`config.mk`:
```
export PLATFORM = asap7
export DESIGN_NAME = l1_device_resp_adapter
export DESIGN_NICKNAME = d
export VERILOG_FILES = /design/src/rtl/l1_device_resp_adapter.sv
export SDC_FILE = /design/constraint.sdc
export NUM_CORES = 1
export LEC_CHECK = 0
export BUFFER_PORTS_ARGS = -buffer_cell BUFx2_ASAP7_75t_R
export CAP_MARGIN = 20
export CELL_PAD_IN_SITES_DETAIL_PLACEMENT = 1
export CELL_PAD_IN_SITES_GLOBAL_PLACEMENT = 1
export CORE_MARGIN = 1
export CORE_UTILIZATION = 37
export CORNER = TC
export CTS_CLUSTER_DIAMETER = 40
export DETAILED_ROUTE_END_ITERATION = 6
export HOLD_SLACK_MARGIN = 15.0
export PLACE_DENSITY = 0.88
export SLEW_MARGIN = 20
export SYNTH_ARGS = -nofsm -noshare
export SYNTH_HDL_FRONTEND = slang
export SYNTH_SLANG_ARGS = --single-unit
```
`constraint.sdc`:
```
# times in ps, capacitances in fF
create_clock -name clk_sys_in -period 310 [get_ports clk_sys_in]
set_input_delay 15.5 -clock clk_sys_in [delete_from_list [all_inputs] [get_ports clk_sys_in]]
set_output_delay 15.5 -clock clk_sys_in [all_outputs]
set_load 5 [all_outputs]
```
`src/rtl/l1_device_resp_adapter.sv`:
```
// Device-end responder: forwards interconnect requests to a simple peripheral and returns in-order responses.
// Latency: dev_req_o in the accept cycle; resp_valid_o one cycle after dev_rvalid_i (registered data FIFO).
// Backpressure: credit-based; req_ready_o drops once RespFifoDepth requests are in flight or awaiting pickup.
// Optional feature macro: DEV_ADAPTER_TIMEOUT_EN (response timeout with late-response drop).
module l1_device_resp_adapter #(
  parameter int DataWidth     = 32,
  parameter int AddrWidth     = 20,
  parameter int HostIdWidth   = 1,
  parameter int RespFifoDepth = 2,
  parameter int TimeoutCycles = 255,
  parameter logic [DataWidth-1:0] TimeoutData = DataWidth'(32'hBADC0DE5)
) (
  input  logic                   clk_sys_in,
  input  logic                   rst_sys_in,
  input  logic                   req_valid_i,
  output logic                   req_ready_o,
  input  logic [HostIdWidth-1:0] req_ini_addr_i,
  input  logic [AddrWidth-1:0]   req_tgt_addr_i,
  input  logic                   req_wen_i,
  input  logic [DataWidth-1:0]   req_wdata_i,
  input  logic [DataWidth/8-1:0] req_be_i,
  output logic                   resp_valid_o,
  input  logic                   resp_ready_i,
  output logic [HostIdWidth-1:0] resp_ini_addr_o,
  output logic [DataWidth-1:0]   resp_rdata_o,
  output logic                   dev_req_o,
  output logic                   dev_we_o,
  output logic [DataWidth/8-1:0] dev_be_o,
  output logic [DataWidth-1:0]   dev_wdata_o,
  output logic [31:0]            dev_addr_o,
  input  logic                   dev_rvalid_i,
  input  logic [DataWidth-1:0]   dev_rdata_i,
  output logic                   err_o,
  output logic                   timeout_o
);

  localparam int PtrW = (RespFifoDepth > 1) ? $clog2(RespFifoDepth) : 1;
  localparam int CntW = $clog2(RespFifoDepth + 1);
  localparam logic [CntW-1:0] DepthC = CntW'(RespFifoDepth);
  localparam logic [PtrW-1:0] LastPtr = PtrW'(RespFifoDepth - 1);

  // ID FIFO holds one entry per accepted request until its response is picked up;
  // the data FIFO holds responses returned by the peripheral (or synthesised on timeout).
  logic [HostIdWidth-1:0] r_id_mem [RespFifoDepth];
  logic [DataWidth-1:0]   r_dat_mem[RespFifoDepth];
  logic [PtrW-1:0]        r_id_wptr, r_id_rptr, r_dat_wptr, r_dat_rptr;
  logic [CntW-1:0]        r_in_flight, r_resp_cnt;
  logic                   r_err;

  logic [CntW-1:0]        w_credits;
  logic                   w_accept, w_pop, w_push, w_dev_take, w_err_set;
  logic                   w_drop, w_tmo_fire;
  logic [DataWidth-1:0]   w_push_dat;

  function automatic logic [PtrW-1:0] ptr_inc(input logic [PtrW-1:0] p);
    return (p == LastPtr) ? '0 : p + PtrW'(1);
  endfunction

  assign w_credits    = DepthC - (r_in_flight + r_resp_cnt);
  assign req_ready_o  = (w_credits != '0);
  assign w_accept     = req_valid_i & req_ready_o;

  assign dev_req_o    = w_accept;
  assign dev_we_o     = req_wen_i;
  assign dev_be_o     = req_be_i;
  assign dev_wdata_o  = req_wdata_i;
  assign dev_addr_o   = 32'(req_tgt_addr_i);

  assign resp_valid_o    = (r_resp_cnt != '0);
  assign resp_rdata_o    = r_dat_mem[r_dat_rptr];
  assign resp_ini_addr_o = r_id_mem[r_id_rptr];
  assign w_pop           = resp_valid_o & resp_ready_i;

  // A peripheral response is either owed to a timed-out request (dropped), unsolicited (error),
  // or the next in-order response (queued).
  assign w_dev_take = dev_rvalid_i & ~w_drop & (r_in_flight != '0);
  assign w_err_set  = dev_rvalid_i & ~w_drop & (r_in_flight == '0);
  assign w_push     = w_dev_take | w_tmo_fire;
  assign w_push_dat = w_tmo_fire ? TimeoutData : dev_rdata_i;
  assign err_o      = r_err;

`ifdef DEV_ADAPTER_TIMEOUT_EN
  logic [15:0] r_timer;
  logic [15:0] r_drop_cnt;
  logic        r_timeout;

  assign w_drop     = dev_rvalid_i & (r_drop_cnt != 16'd0);
  // dev_rvalid_i in the same cycle as expiry takes priority, so no timeout is raised then.
  assign w_tmo_fire = (r_in_flight != '0) & ~dev_rvalid_i & (r_timer == 16'(TimeoutCycles));
  assign timeout_o  = r_timeout;

  // Response timer, outstanding-drop count and sticky timeout flag.
  always_ff @(posedge clk_sys_in or negedge rst_sys_in) begin
    if (!rst_sys_in) begin
      r_timer    <= 16'd0;
      r_drop_cnt <= 16'd0;
      r_timeout  <= 1'b0;
    end else begin
      if ((r_in_flight == '0) || dev_rvalid_i || w_tmo_fire) r_timer <= 16'd0;
      else                                                    r_timer <= r_timer + 16'd1;
      if (w_tmo_fire)  r_drop_cnt <= r_drop_cnt + 16'd1;
      else if (w_drop) r_drop_cnt <= r_drop_cnt - 16'd1;
      if (w_tmo_fire)  r_timeout <= 1'b1;
    end
  end
`else
  assign w_drop     = 1'b0;
  assign w_tmo_fire = 1'b0;
  assign timeout_o  = 1'b0;
`endif

  // FIFO storage, pointers, occupancy counters and sticky error flag.
  always_ff @(posedge clk_sys_in or negedge rst_sys_in) begin
    if (!rst_sys_in) begin
      for (int i = 0; i < RespFifoDepth; i++) begin
        r_id_mem[i]  <= '0;
        r_dat_mem[i] <= '0;
      end
      r_id_wptr   <= '0;
      r_id_rptr   <= '0;
      r_dat_wptr  <= '0;
      r_dat_rptr  <= '0;
      r_in_flight <= '0;
      r_resp_cnt  <= '0;
      r_err       <= 1'b0;
    end else begin
      if (w_accept) begin
        r_id_mem[r_id_wptr] <= req_ini_addr_i;
        r_id_wptr           <= ptr_inc(r_id_wptr);
      end
      if (w_push) begin
        r_dat_mem[r_dat_wptr] <= w_push_dat;
        r_dat_wptr            <= ptr_inc(r_dat_wptr);
      end
      if (w_pop) begin
        r_id_rptr  <= ptr_inc(r_id_rptr);
        r_dat_rptr <= ptr_inc(r_dat_rptr);
      end
      r_in_flight <= r_in_flight + CntW'(w_accept) - CntW'(w_push);
      r_resp_cnt  <= r_resp_cnt + CntW'(w_push) - CntW'(w_pop);
      if (w_err_set) r_err <= 1'b1;
    end
  end

endmodule
```
# Word-level counts from Yosys, hierarchy flattened
# Index checks and enable logic that the tools add are counted.
[op_classes] n_lt_le_gt_ge=6 muxes=16 n_eq_ne=0 shift=0 bitwise=8 div_mod_pow=0 n_addsub=10 mul=0 reduce_logical=6
[ops] cell="$mux W32" count=4
[ops] cell="$bwmux W64" count=1
[ops] cell="$demux W32 S1" count=1
[ops] cell="$ge A2 B2 Y1 const B" count=4
[ops] cell="$mux W1" count=8
[ops] cell="$not A1 Y2" count=4
[ops] cell="$reduce_bool A2 Y1" count=3
[ops] cell="$add A1 B1 Y1 const B" count=4
[ops] cell="$add A2 B1 Y2" count=2
[ops] cell="$and A1 B1 Y1" count=4
[ops] cell="$lt A2 B1 Y1 const B" count=2
[ops] cell="$sub A2 B1 Y2" count=2
[ops] cell="$add A2 B2 Y2" count=1
[ops] cell="$bwmux W2" count=1
[ops] cell="$logic_and A1 B1 Y1" count=2
[ops] cell="$logic_not A2 Y1" count=1
[ops] cell="$sub A2 B2 Y2 const A" count=1
[ops] cell="$demux W1 S1" count=1
[totals] output_inout_bits=107 n_memories=0 ff_bits=75 ram_bits=0 inputBits=95 latchBits=0 word_cells=57 mem_bits_ro=0

# Longest topological paths before layout
# Gate-level depths: netlist (run 1).
[logic_depth] depth_word=6 depth_mapped=6

# Least setup slack after synthesis (run 1)
# Ideal clock, no wire load.
[synth_timing] path_type="flip-flop to flip-flop" from="register r_in_flight[1]" to="register r_id_wptr" arrival_time_ps=225.4 setup_slack_ps=58.3 required_time_ps=283.8 stages_incl_launch_ff=5 cell_sequence="DFFASRHQNx1 XOR2x2 AND2x4 AOI211x1 XNOR2x1"
[synth_between] elab_chain_cells=4
[synth_lines] item="start: declaration" line_no="47" text="logic [CntW-1:0] r_in_flight, r_resp_cnt;"
[synth_lines] item="start signal: assignment" line_no="139" text="r_in_flight <= r_in_flight + CntW'(w_accept) - CntW'(w_push);"
[synth_lines] item="$add A2 B2 Y2" line_no="59" text="assign w_credits = DepthC - (r_in_flight + r_resp_cnt);"
[synth_lines] item="$sub A2 B2 Y2" line_no="59"
[synth_lines] item="$reduce_bool A2 Y1" line_no="60" text="assign req_ready_o = (w_credits != '0);"
[synth_lines] item="$and A1 B1 Y1" line_no="61" text="assign w_accept = req_valid_i & req_ready_o;"
[synth_lines] item="net dev_req_o" line_no="26" text="output logic dev_req_o,"
[synth_lines] item="end signal: assignment" line_no="129" text="r_id_wptr <= ptr_inc(r_id_wptr);"
[synth_lines] item="end: declaration" line_no="46" text="logic [PtrW-1:0] r_id_wptr, r_id_rptr, r_dat_wptr, r_dat_rptr;"
# The timed path passes the listed nets, and every way through them passes these cells.
# A chain may end at the register's enable or synchronous reset.

# Final worst setup path (run 1)
[layout_timing] from="register r_dat_rptr" to="output resp_rdata_o[10]"
[layout_between] elab_chain_cells=4
[layout_lines] item="start: declaration" line_no="46"
[layout_lines] item="start signal: assignment" line_no="137" text="r_dat_rptr <= ptr_inc(r_dat_rptr);"
[layout_lines] item="$not A1 Y2 (implied by the code)" line_no="70" text="assign resp_rdata_o = r_dat_mem[r_dat_rptr];"
[layout_lines] item="$mux W32 (implied by the code) (3 in a row)" line_no="70"
[layout_lines] item="end: declaration" line_no="25" text="output logic [DataWidth-1:0] resp_rdata_o,"
# No other way between the ends. The select of a mux whose other input is x is not followed.

==> flow_summary.yaml, run 1 <==
detailed_routing:
  wirelength_um: 1380
  dr.pass1.iters: 3
  ant_nets: 0
  avgViaCountPerCell: 5.78
  drtIter0Drc: 65
  wire_per_inst_um: 1.77
  dr_total_vias: 4510
  drcViolationCount: 0
power:
  powerDensity_mw_per_mm2: 24500
  worst_ir_drop_vdd_uv: 5220
  leakagePower_uw: 0.0522
  power_uw: 1930
placement:
  post-dp-hpwl_um: 817
  gp_congestion: 0.534
  port_buffers: 74
  place_area_um2: 66.3
  dp_worst_setup_slack_ps: 44.5
synthesis:
  yosysUniqueCellTypes: 30
  synth-main-ff-cell: "DFFASRHQNx1"
  yosys.area.top_type: "DFFASRHQNx1"
  syn-instance-count: 453
  yosysSeqAreaShare: 0.468
  synth.top_cells.by_count: "87 x BUFx2, 75 x DFFASRHQNx1, 73 x NAND2x1"
  ys_ff_latch: 75
  yosysMostFrequentCell: "BUFx2"
  synth.avg_cell_area_um2: 0.134
  async_reset_ff_frac: 1.00
  synthesis.area_um2: 60.7
  synth_top_area_share: 0.468
  synthTopCellsByArea: "DFFASRHQNx1 47%, OA21x2 11%, NAND2x1 11%, BUFx2 10%, AO21x1 5.2%"
  synth_warnings: 1
sta:
  fin_setup_tns_ps: -127
  finalSetupViolations: 13
  worst_slack_ps: -16.3
  worst-slew-pin-transition_ps: 171
  final_max_slew_viol_count: 0
  finClkSkew_ps: 3.83
  fmax_mhz: 3060
  finalCritPeriodShare: 1.05
  hold_violations: 0
  period_needed_ps: 326
  rsz0062_at_grt: "no"
  relSlewSlack: 0.465
worst_setup_path:
  r2r-end: "r_dat_mem[62]"
  ff2ff_setup_slack_ps: 11
  cp.buffers_inverters: 2
  worst-endpoint-required_ps: 295
  cp_slowest_stage_delay_ps: 62
  crit_chain: "BUFx10 > NAND2x1 > OA21x2 > BUFx2"
  worstPathMaxFanout: 65
  crit_path_start_kind: "flip-flop"
  timing.rr.start: "r_in_flight[1]"
  rr_worst_depth: 5
  critPathCaptureType: "output port"
  critPathKind: "reg2out"
  crit_family: "buffers and inverters"
  crit_arrival_ps: 311
  crit_start: "r_dat_rptr"
  cp_slowest_cell: "DFFASRHQNx1"
  crit_cells: 4
global_route:
  grt_pass1_wl_um: 2160
  track_usage: 0.0775
  grt_max_degree: 66
  grt-ovfl-total: 0
  grt_pass1_vias: 4617
finish:
  fillerInstances: 1115
  seqCellArea_um2: 28.4
  diodes: 0
  fin_nets: 776
  design_area_um2: 78.7
  multi_input_area_um2: 23.4
  area_growth_pct: 29.7
  drive_gt1_frac: 0.469
floorplan:
  die_w_um: 14.8
  initial_utilization: 0.375
  dieArea_um2: 219
  io_pins: 202
  coreArea_um2: 162
  rows: 47
  die_h_um: 14.8
clock_network:
  ctsHtreeMaxLevel: 3
  cts_tree: "built"
  cts.sinks: 75
  cts_made_buffers: 9
  cts_buffer_depth: 2
  clk_latency_ps: 63
  clk_pin_slew_ps: 23
  cts_root_buf: "BUFx4"
run_status:
  status: "finished, violations left"
  violations: "negative setup slack"
min_path:
  holdCritPathClass: "in2async"
run:
  cap_viol_max_count: 0
==> how the worst max path moves through the flow <==
stage,endpoint,slack [ps]
2_1_floorplan,r_id_wptr,58
3_3_place_gp,r_dat_mem[21],50
3_5_place_dp,r_dat_mem[21],44
4_1_cts,dev_req_o,7
5_1_grt,resp_rdata_o[8],2
6_report,resp_rdata_o[10],-16
==> sequential cells by signal (all words and copies together), names as in the netlist <==
name,count
r_dat_mem,64
r_id_mem,2
r_in_flight,2
r_resp_cnt,2
err_o,1
r_dat_rptr,1
r_dat_wptr,1
r_id_rptr,1
r_id_wptr,1
==> cell usage in the layout (no fill, tap or decap), types with 3 or more instances in the layout <==
cell and instances:
AND2x2 3, AND3x1 4, AO21x1 36, BUFx10 3, BUFx2 220, BUFx3 4, BUFx4 9, DFFASRHQNx1 75
INVx1 42, NAND2x1 72, NOR2x1 32, OA21x2 67, OR3x1 4, TIEHIx1 75, TIELOx1 13, XNOR2x2 5
==> routing by layer <==
layer | routed length (um) | up-vias | global-route usage
M6 | 3 | 0 | 0.00390
M1 | - | 1722 | -
M7 | 0 | - | 0
M4 | 120 | 152 | 0.0288
M2 | 458 | 2405 | 0.148
M3 | 726 | 209 | 0.168
M5 | 74 | 22 | 0.0309
==> timing repair <==
action / in CTS / in global routing
endpoints found under the hold margin: 100 / 14
hold buffers: 128 / 15
gates resized for setup: 0 / 4
endpoints found under the setup margin: 0 / 11
setup buffers: 0 / 2
==> power by group <==
| part | switching, uW | total, uW | internal (uW) |
|---|---|---|---|
| clock network | 94.6 | 185 | 90.1 |
| logic | 580 | 1130 | 545 |
| registers | 125 | 616 | 491 |
==> logic make-up after synthesis <==
| logic type | synth area share |
|---|---|
| buffers and inverters | 0.146 |
| AND/OR/NAND/NOR | 0.185 |
| AO/OA/AOI/OAI | 0.178 |
| flip-flops | 0.468 |
| XOR/XNOR | 0.0214 |
| other | 0.00144 |
==> area by class of cell <==
| cell class | count | share of cell area |
|---|---|---|
| Sequential cell | 75 | 0.361 |
| Multi-Input combinational cell | 241 | 0.297 |
| Timing Repair Buffer | 224 | 0.213 |
| Tie cell | 88 | 0.0489 |
| Tap cell | 94 | 0.0348 |
| Inverter | 42 | 0.0233 |
| Clock buffer | 15 | 0.0202 |
| Clock inverter | 1 | 0.000926 |
==> worst reg2reg max path: stages (launching register included) <==
cell and delay, ps:
DFFASRHQNx1 88, NAND2x2 36, NAND3x2 15, BUFx10 34, NAND2x1 82, OA21x2 27
==> through the flow <==
step | hold WS [ps] | utilization | std cells
global route | 17.6 | 0.487 | 780
floorplan | -5.66 | - | 539
global placement | 31.1 | 0.410 | 619
detailed placement | 31.1 | 0.410 | 619
CTS | -8.11 | 0.478 | 763
finish | 19.6 | 0.487 | 780
(Power assumes the default switching activity.)
==> run 2, diff against run 1 <==
--- a/config.mk
+++ b/config.mk
@@ -10,12 +10,13 @@
 export CELL_PAD_IN_SITES_DETAIL_PLACEMENT = 1
 export CELL_PAD_IN_SITES_GLOBAL_PLACEMENT = 1
 export CORE_MARGIN = 1
-export CORE_UTILIZATION = 37
+export CORE_UTILIZATION = 40
 export CORNER = TC
 export CTS_CLUSTER_DIAMETER = 40
 export DETAILED_ROUTE_END_ITERATION = 6
 export HOLD_SLACK_MARGIN = 15.0
-export PLACE_DENSITY = 0.88
+export MAX_ROUTING_LAYER = M5
+export PLACE_DENSITY = 0.94
 export SLEW_MARGIN = 20
 export SYNTH_ARGS = -nofsm -noshare
 export SYNTH_HDL_FRONTEND = slang
==> constraint.sdc (replaced) <==
# times in ps, capacitances in fF
create_clock -name clk_sys_in -period 390 [get_ports clk_sys_in]
set_input_delay 19.5 -clock clk_sys_in [delete_from_list [all_inputs] [get_ports clk_sys_in]]
set_output_delay 19.5 -clock clk_sys_in [all_outputs]
set_load 5 [all_outputs]
==> run 2 against run 1 <==
The run now ends clean. Sequential share of layout area up 0.074 points. Clock-buffer cell count unchanged. Clock power down 9%. Design area down 0.20%. Flip-flop and latch count unchanged. Cell count down 1.0%. Sequential power down 20%. Critical path depth unchanged. Die area down 6.5%. Setup slack better by 89 ps. Non-clock buffer count down 3. Largest cell class unchanged. Largest power group unchanged.
==> flow_summary.yaml, run 2 (synthesis gave the netlist of run 1 again) <==
finish:
  fillerInstances: 1092
  largest-register: "r_dat_mem"
  final_common_cell: "BUFx2"
  diodes: 0
  largest_reg_flops: 64
  mostFrequentLayoutCells: "216 x BUFx2, 75 x DFFASRHQNx1, 75 x TIEHIx1"
  area_growth_pct: 29.4
  fin_nets: 773
  drive_gt1_frac: 0.465
global_route:
  grt_pass1_wl_um: 2250
  track_usage: 0.111
  m3_usage: 0.190
  grt-ovfl-total: 0
  grt-busiest-layer: "M3"
  use_m2: 0.162
  grt_max_degree: 66
  grt_pass1_vias: 4622
  grt_util_m4: 0.0277
floorplan:
  io_pins: 202
  die_w_um: 14.3
  die_h_um: 14.3
  coreArea_um2: 149
  dieArea_um2: 205
  rows: 45
  initial_utilization: 0.408
worst_setup_path:
  worst-endpoint-required_ps: 371
  critPathKind: "reg2out"
  crit_arrival_ps: 298
  critPathCaptureType: "output port"
  worstPathMaxFanout: 8
  ff2ff_setup_slack_ps: 84
  crit_path_start_kind: "flip-flop"
detailed_routing:
  routedLengthm2_um: 477
  drtIter0Drc: 76
  dr.pass1.iters: 2
  wl_m3_um: 755
  ant_nets: 0
  wire_per_inst_um: 1.81
  wl_m4_um: 98
  wirelength_um: 1400
  dr_total_vias: 4588
  drcViolationCount: 0
  avgViaCountPerCell: 5.94
sta:
  final_max_slew_viol_count: 0
  fin_hold_ws_ps: 20.0
  worst_slack_ps: 72.5
  finClkSkew_ps: 3.36
  finalCritPeriodShare: 0.814
  worst-slew-pin-transition_ps: 187
  hold_violations: 0
  relSlewSlack: 0.416
  finalSetupViolations: 0
  fin_setup_tns_ps: 0
  fmax_mhz: 3150
  rsz0062_at_grt: "no"
  period_needed_ps: 318
power:
  powerDensity_mw_per_mm2: 19700
  leakagePower_uw: 0.0523
  power_uw: 1540
  worst_ir_drop_vdd_uv: 4120
placement:
  gp_congestion: 0.565
  dp_worst_setup_slack_ps: 117
  port_buffers: 74
  post-dp-hpwl_um: 837
clock_network:
  clk_pin_slew_ps: 22
  ctsHtreeMaxLevel: 3
  clk_latency_ps: 63
  cts.sinks: 75
  cts_tree: "built"
  cts_made_buffers: 9
  cts_buffer_depth: 2
  cts_root_buf: "BUFx4"
run_status:
  status: "finished clean"
min_path:
  holdCritPathClass: "in2reg"
run:
  cap_viol_max_count: 0
[run 2: where the power goes]
| part | switching (uW) | internal (uW) | total (uW) |
|---|---|---|---|
| logic | 456 | 425 | 881 |
| registers | 103 | 391 | 494 |
| clock network | 74.2 | 94.6 | 169 |
[run 2: critical path, cell delays in order (launching register included)]
cell and delay [ps]:
DFFASRHQNx1 93, XOR2x2 49, AND2x4 22, AOI211x1 30, BUFx2 39
[run 2: layer usage]
layer  up-vias  share of wire
M2        2469           0.34
M5           0          0.049
M6           0              0
M4         173          0.070
M1        1714              -
M3         232           0.54
M7           -              0
[run 2: final timing paths]
path                                start            end  cells after the start
max in group asynchronous      rst_sys_in  r_dat_mem[11]                      5
hold reg to reg                     err_o          err_o                      1
setup reg to reg           r_in_flight[1]  r_dat_mem[20]                      6
min in group asynchronous      rst_sys_in  r_dat_mem[33]                      6
setup / recovery            r_resp_cnt[1]      dev_req_o                      4
hold / removal               dev_rvalid_i          err_o                      4
[run 2: through the flow]
step,utilization,area [um^2],std cells
finish,0.527,78.5,772
global route,0.527,78.5,772
CTS,0.520,77.4,757
detailed placement,0.444,66.2,615
global placement,0.444,66.2,615
floorplan,-,64.5,539
[run 2: what timing repair did]
item,CTS,global route
setup buffers,0,0
resized for setup,0,0
hold endpoints to repair,113,49
hold buffers,127,15
[run 2: cell type report]
| class | count | area, um^2 | share of cell area |
|---|---|---|---|
| multi-input cells | 241 | 23.3 | 0.297 |
| well taps | 90 | 2.62 | 0.0334 |
| inverters | 42 | 1.84 | 0.0234 |
| clock buffers | 15 | 2.00 | 0.0254 |
| flip-flops and latches | 75 | 28.4 | 0.362 |
| tie cells | 88 | 3.85 | 0.0490 |
| repair buffers | 221 | 16.5 | 0.210 |
==> run 3, diff against run 2 <==
--- a/config.mk
+++ b/config.mk
@@ -5,18 +5,19 @@
 export SDC_FILE = /design/constraint.sdc
 export NUM_CORES = 1
 export LEC_CHECK = 0
+export ABC_AREA = 1
 export BUFFER_PORTS_ARGS = -buffer_cell BUFx2_ASAP7_75t_R
 export CAP_MARGIN = 20
 export CELL_PAD_IN_SITES_DETAIL_PLACEMENT = 1
 export CELL_PAD_IN_SITES_GLOBAL_PLACEMENT = 1
 export CORE_MARGIN = 1
-export CORE_UTILIZATION = 40
+export CORE_UTILIZATION = 34
 export CORNER = TC
 export CTS_CLUSTER_DIAMETER = 40
 export DETAILED_ROUTE_END_ITERATION = 6
 export HOLD_SLACK_MARGIN = 15.0
 export MAX_ROUTING_LAYER = M5
-export PLACE_DENSITY = 0.94
+export PLACE_DENSITY = 0.85
 export SLEW_MARGIN = 20
 export SYNTH_ARGS = -nofsm -noshare
 export SYNTH_HDL_FRONTEND = slang
==> constraint.sdc (replaced) <==
# times in ps, capacitances in fF
create_clock -name clk_sys_in -period 250 [get_ports clk_sys_in]
set_input_delay 12.5 -clock clk_sys_in [delete_from_list [all_inputs] [get_ports clk_sys_in]]
set_output_delay 12.5 -clock clk_sys_in [all_outputs]
set_load 5 [all_outputs]
==> run 3 against run 2 <==
The flow now finishes with violations (negative setup slack). Flip-flop and latch count unchanged. Sequential share of layout area is 1.8 points lower. Setup slack got worse by 78 ps. Total power rose by 69%. Global-route usage is 0.99 points lower. Non-clock buffer count up 4. Synthesized cell count shrank 7.1%. Clock-buffer cell count unchanged. Largest power group unchanged. Cell count decreased by 2.2%. First-iteration DRC count rose by 16%. Combinational power up 80%. Critical path depth grew 2. Critical path type is now reg2reg.
==> flow_summary.yaml, run 3 <==
clock_network:
  cts_root_buf: "BUFx4"
  ctsHtreeMaxLevel: 3
  clk_latency_ps: 62
  clk_pin_slew_ps: 24
  cts_buffer_depth: 2
  cts_tree: "built"
  cts_made_buffers: 9
  cts.sinks: 75
synthesis:
  synth.avg_cell_area_um2: 0.144
  synthesis.area_um2: 60.4
  yosys.area.top_type: "DFFASRHQNx1"
  synth_warnings: 1
  yosysMostFrequentCell: "BUFx2"
  synth-main-ff-cell: "DFFASRHQNx1"
  yosysUniqueCellTypes: 25
  ys_ff_latch: 75
  yosysSeqAreaShare: 0.470
  synthTopCellsByArea: "DFFASRHQNx1 47%, NOR2x1 10%, BUFx2 9.5%, AO21x1 8.7%, AOI21x1 6.4%"
  synth_top_area_share: 0.470
  synth.top_cells.by_count: "79 x BUFx2, 75 x DFFASRHQNx1, 69 x NOR2x1"
  async_reset_ff_frac: 1.00
  syn-instance-count: 421
power:
  powerDensity_mw_per_mm2: 31500
  leakagePower_uw: 0.0609
  worst_ir_drop_vdd_uv: 5870
  power_uw: 2610
finish:
  final_common_cell: "BUFx2"
  largest-register: "r_dat_mem"
  largest_reg_flops: 64
  mostFrequentLayoutCells: "154 x BUFx2, 75 x DFFASRHQNx1, 75 x TIEHIx1"
  area_growth_pct: 36.9
  drive_gt1_frac: 0.460
  fin_nets: 748
  diodes: 0
detailed_routing:
  wire_per_inst_um: 2.12
  drcViolationCount: 0
  ant_nets: 0
  dr.pass1.iters: 3
  dr_total_vias: 4580
  drtIter0Drc: 88
  avgViaCountPerCell: 6.07
  wirelength_um: 1600
sta:
  worst-slew-pin-transition_ps: 101
  finalSetupViolations: 41
  worst_slack_ps: -5.40
  final_max_slew_viol_count: 0
  fmax_mhz: 3920
  hold_violations: 0
  fin_hold_ws_ps: 17.7
  finalCritPeriodShare: 1.02
  relSlewSlack: 0.684
  rsz0062_at_grt: "yes"
  finClkSkew_ps: 3.62
  period_needed_ps: 255
floorplan:
  die_h_um: 15.3
  rows: 49
  coreArea_um2: 176
  io_pins: 202
  dieArea_um2: 235
  initial_utilization: 0.344
  die_w_um: 15.3
run_status:
  status: "finished, violations left"
  violations: "negative setup slack"
worst_setup_path:
  cp_slowest_stage_delay_ps: 77
  crit_chain: "BUFx3 > AO21x2 > NOR2x2 > BUFx6f > BUFx12f > AO21x1"
  cp_slowest_cell: "DFFASRHQNx1"
  worstPathMaxFanout: 8
  critPathCaptureType: "flip-flop"
  crit_family: "buffers and inverters"
  crit_path_start_kind: "flip-flop"
  crit_arrival_ps: 300
  critPathKind: "reg2reg"
  cp.buffers_inverters: 3
  worst-endpoint-required_ps: 295
global_route:
  grt_pass1_wl_um: 2270
  grt-ovfl-total: 0
  grt_pass1_vias: 4566
  track_usage: 0.101
  grt_max_degree: 59
placement:
  port_buffers: 74
  gp_congestion: 0.573
  post-dp-hpwl_um: 870
min_path:
  holdCritPathClass: "in2reg"
run:
  cap_viol_max_count: 0
-- run 3: cell type report --
class	instances	area [um^2]
Fill cell	1165	93.0
Sequential cell	75	28.4
Multi-Input combinational cell	241	24.6
Timing Repair Buffer	225	20.5
Tie cell	88	3.85
Tap cell	98	2.86
Clock buffer	15	1.92
Inverter	13	0.642
-- run 3: kinds of logic (layout without fill, tap and decap cells) --
| kind of cell | after synthesis | after routing | share of synthesized area |
|---|---|---|---|
| flip-flops | 75 | 75 | 0.470 |
| other | 2 | 88 | 0.00145 |
| XOR/XNOR | 9 | 9 | 0.0246 |
| buffers and inverters | 104 | 253 | 0.139 |
| AO/OA/AOI/OAI | 110 | 110 | 0.181 |
| AND/OR/NAND/NOR | 121 | 122 | 0.184 |
-- run 3: path summary, 6_finish.rpt --
check	slack [ps]	end	cells past startpoint	startpoint
max in group asynchronous	145	r_dat_mem[37]	7	rst_sys_in
hold reg to reg	69	r_id_mem[1]	3	r_id_mem[1]
setup / recovery	-5	r_dat_mem[9]	6	r_in_flight[1]
setup reg to reg	-5	r_dat_mem[9]	6	r_in_flight[1]
min in group asynchronous	21	r_dat_mem[17]	6	rst_sys_in
hold / removal	18	r_dat_mem[25]	5	dev_rdata_i[25]
-- run 3: report_power, final --
| group | internal (uW) | leakage [uW] | switching, uW |
|---|---|---|---|
| logic | 788 | 0.0455 | 806 |
| registers | 601 | 0.0129 | 154 |
| clock network | 142 | 0.00247 | 117 |
| total | 1530 | 0.0609 | 1080 |
-- run 3: worst reg2reg max path, stage by stage (launching register included) --
cell,delay (ps)
DFFASRHQNx1,77
BUFx3,30
AO21x2,31
NOR2x2,29
BUFx6f,29
BUFx12f,21
AO21x1,20
-- run 3: through the flow --
step	util	setup TNS, ps	instance area (um^2)	cells	worst slack [ps]
final	0.471	-108	82.8	755	-5.40
after global routing	0.471	-600	82.8	755	-14.5
after CTS	0.448	-65.5	78.7	740	-7.92
after detailed placement	0.377	0	66.2	601	4.06
after global placement	0.377	0	66.2	601	11.8
after floorplan	-	-0.251	64.2	507	-0.125
-- run 3: routing by layer --
| metal | up-vias | track usage | routed length (um) |
|---|---|---|---|
| M3 | 268 | 0.168 | 833 |
| M1 | 1646 | - | - |
| M5 | 0 | 0.0224 | 62 |
| M6 | 0 | - | 0 |
| M7 | - | - | 0 |
| M2 | 2521 | 0.154 | 571 |
| M4 | 145 | 0.0317 | 133 |
-- run 3: what timing repair did --
item / CTS / global route
hold buffers: 115 / 1
endpoints found under the setup margin: 34 / 92
hold endpoints to repair: 149 / 1
setup buffers: 7 / 5
gates cloned: 2 / 9
pin swaps: 5 / 37
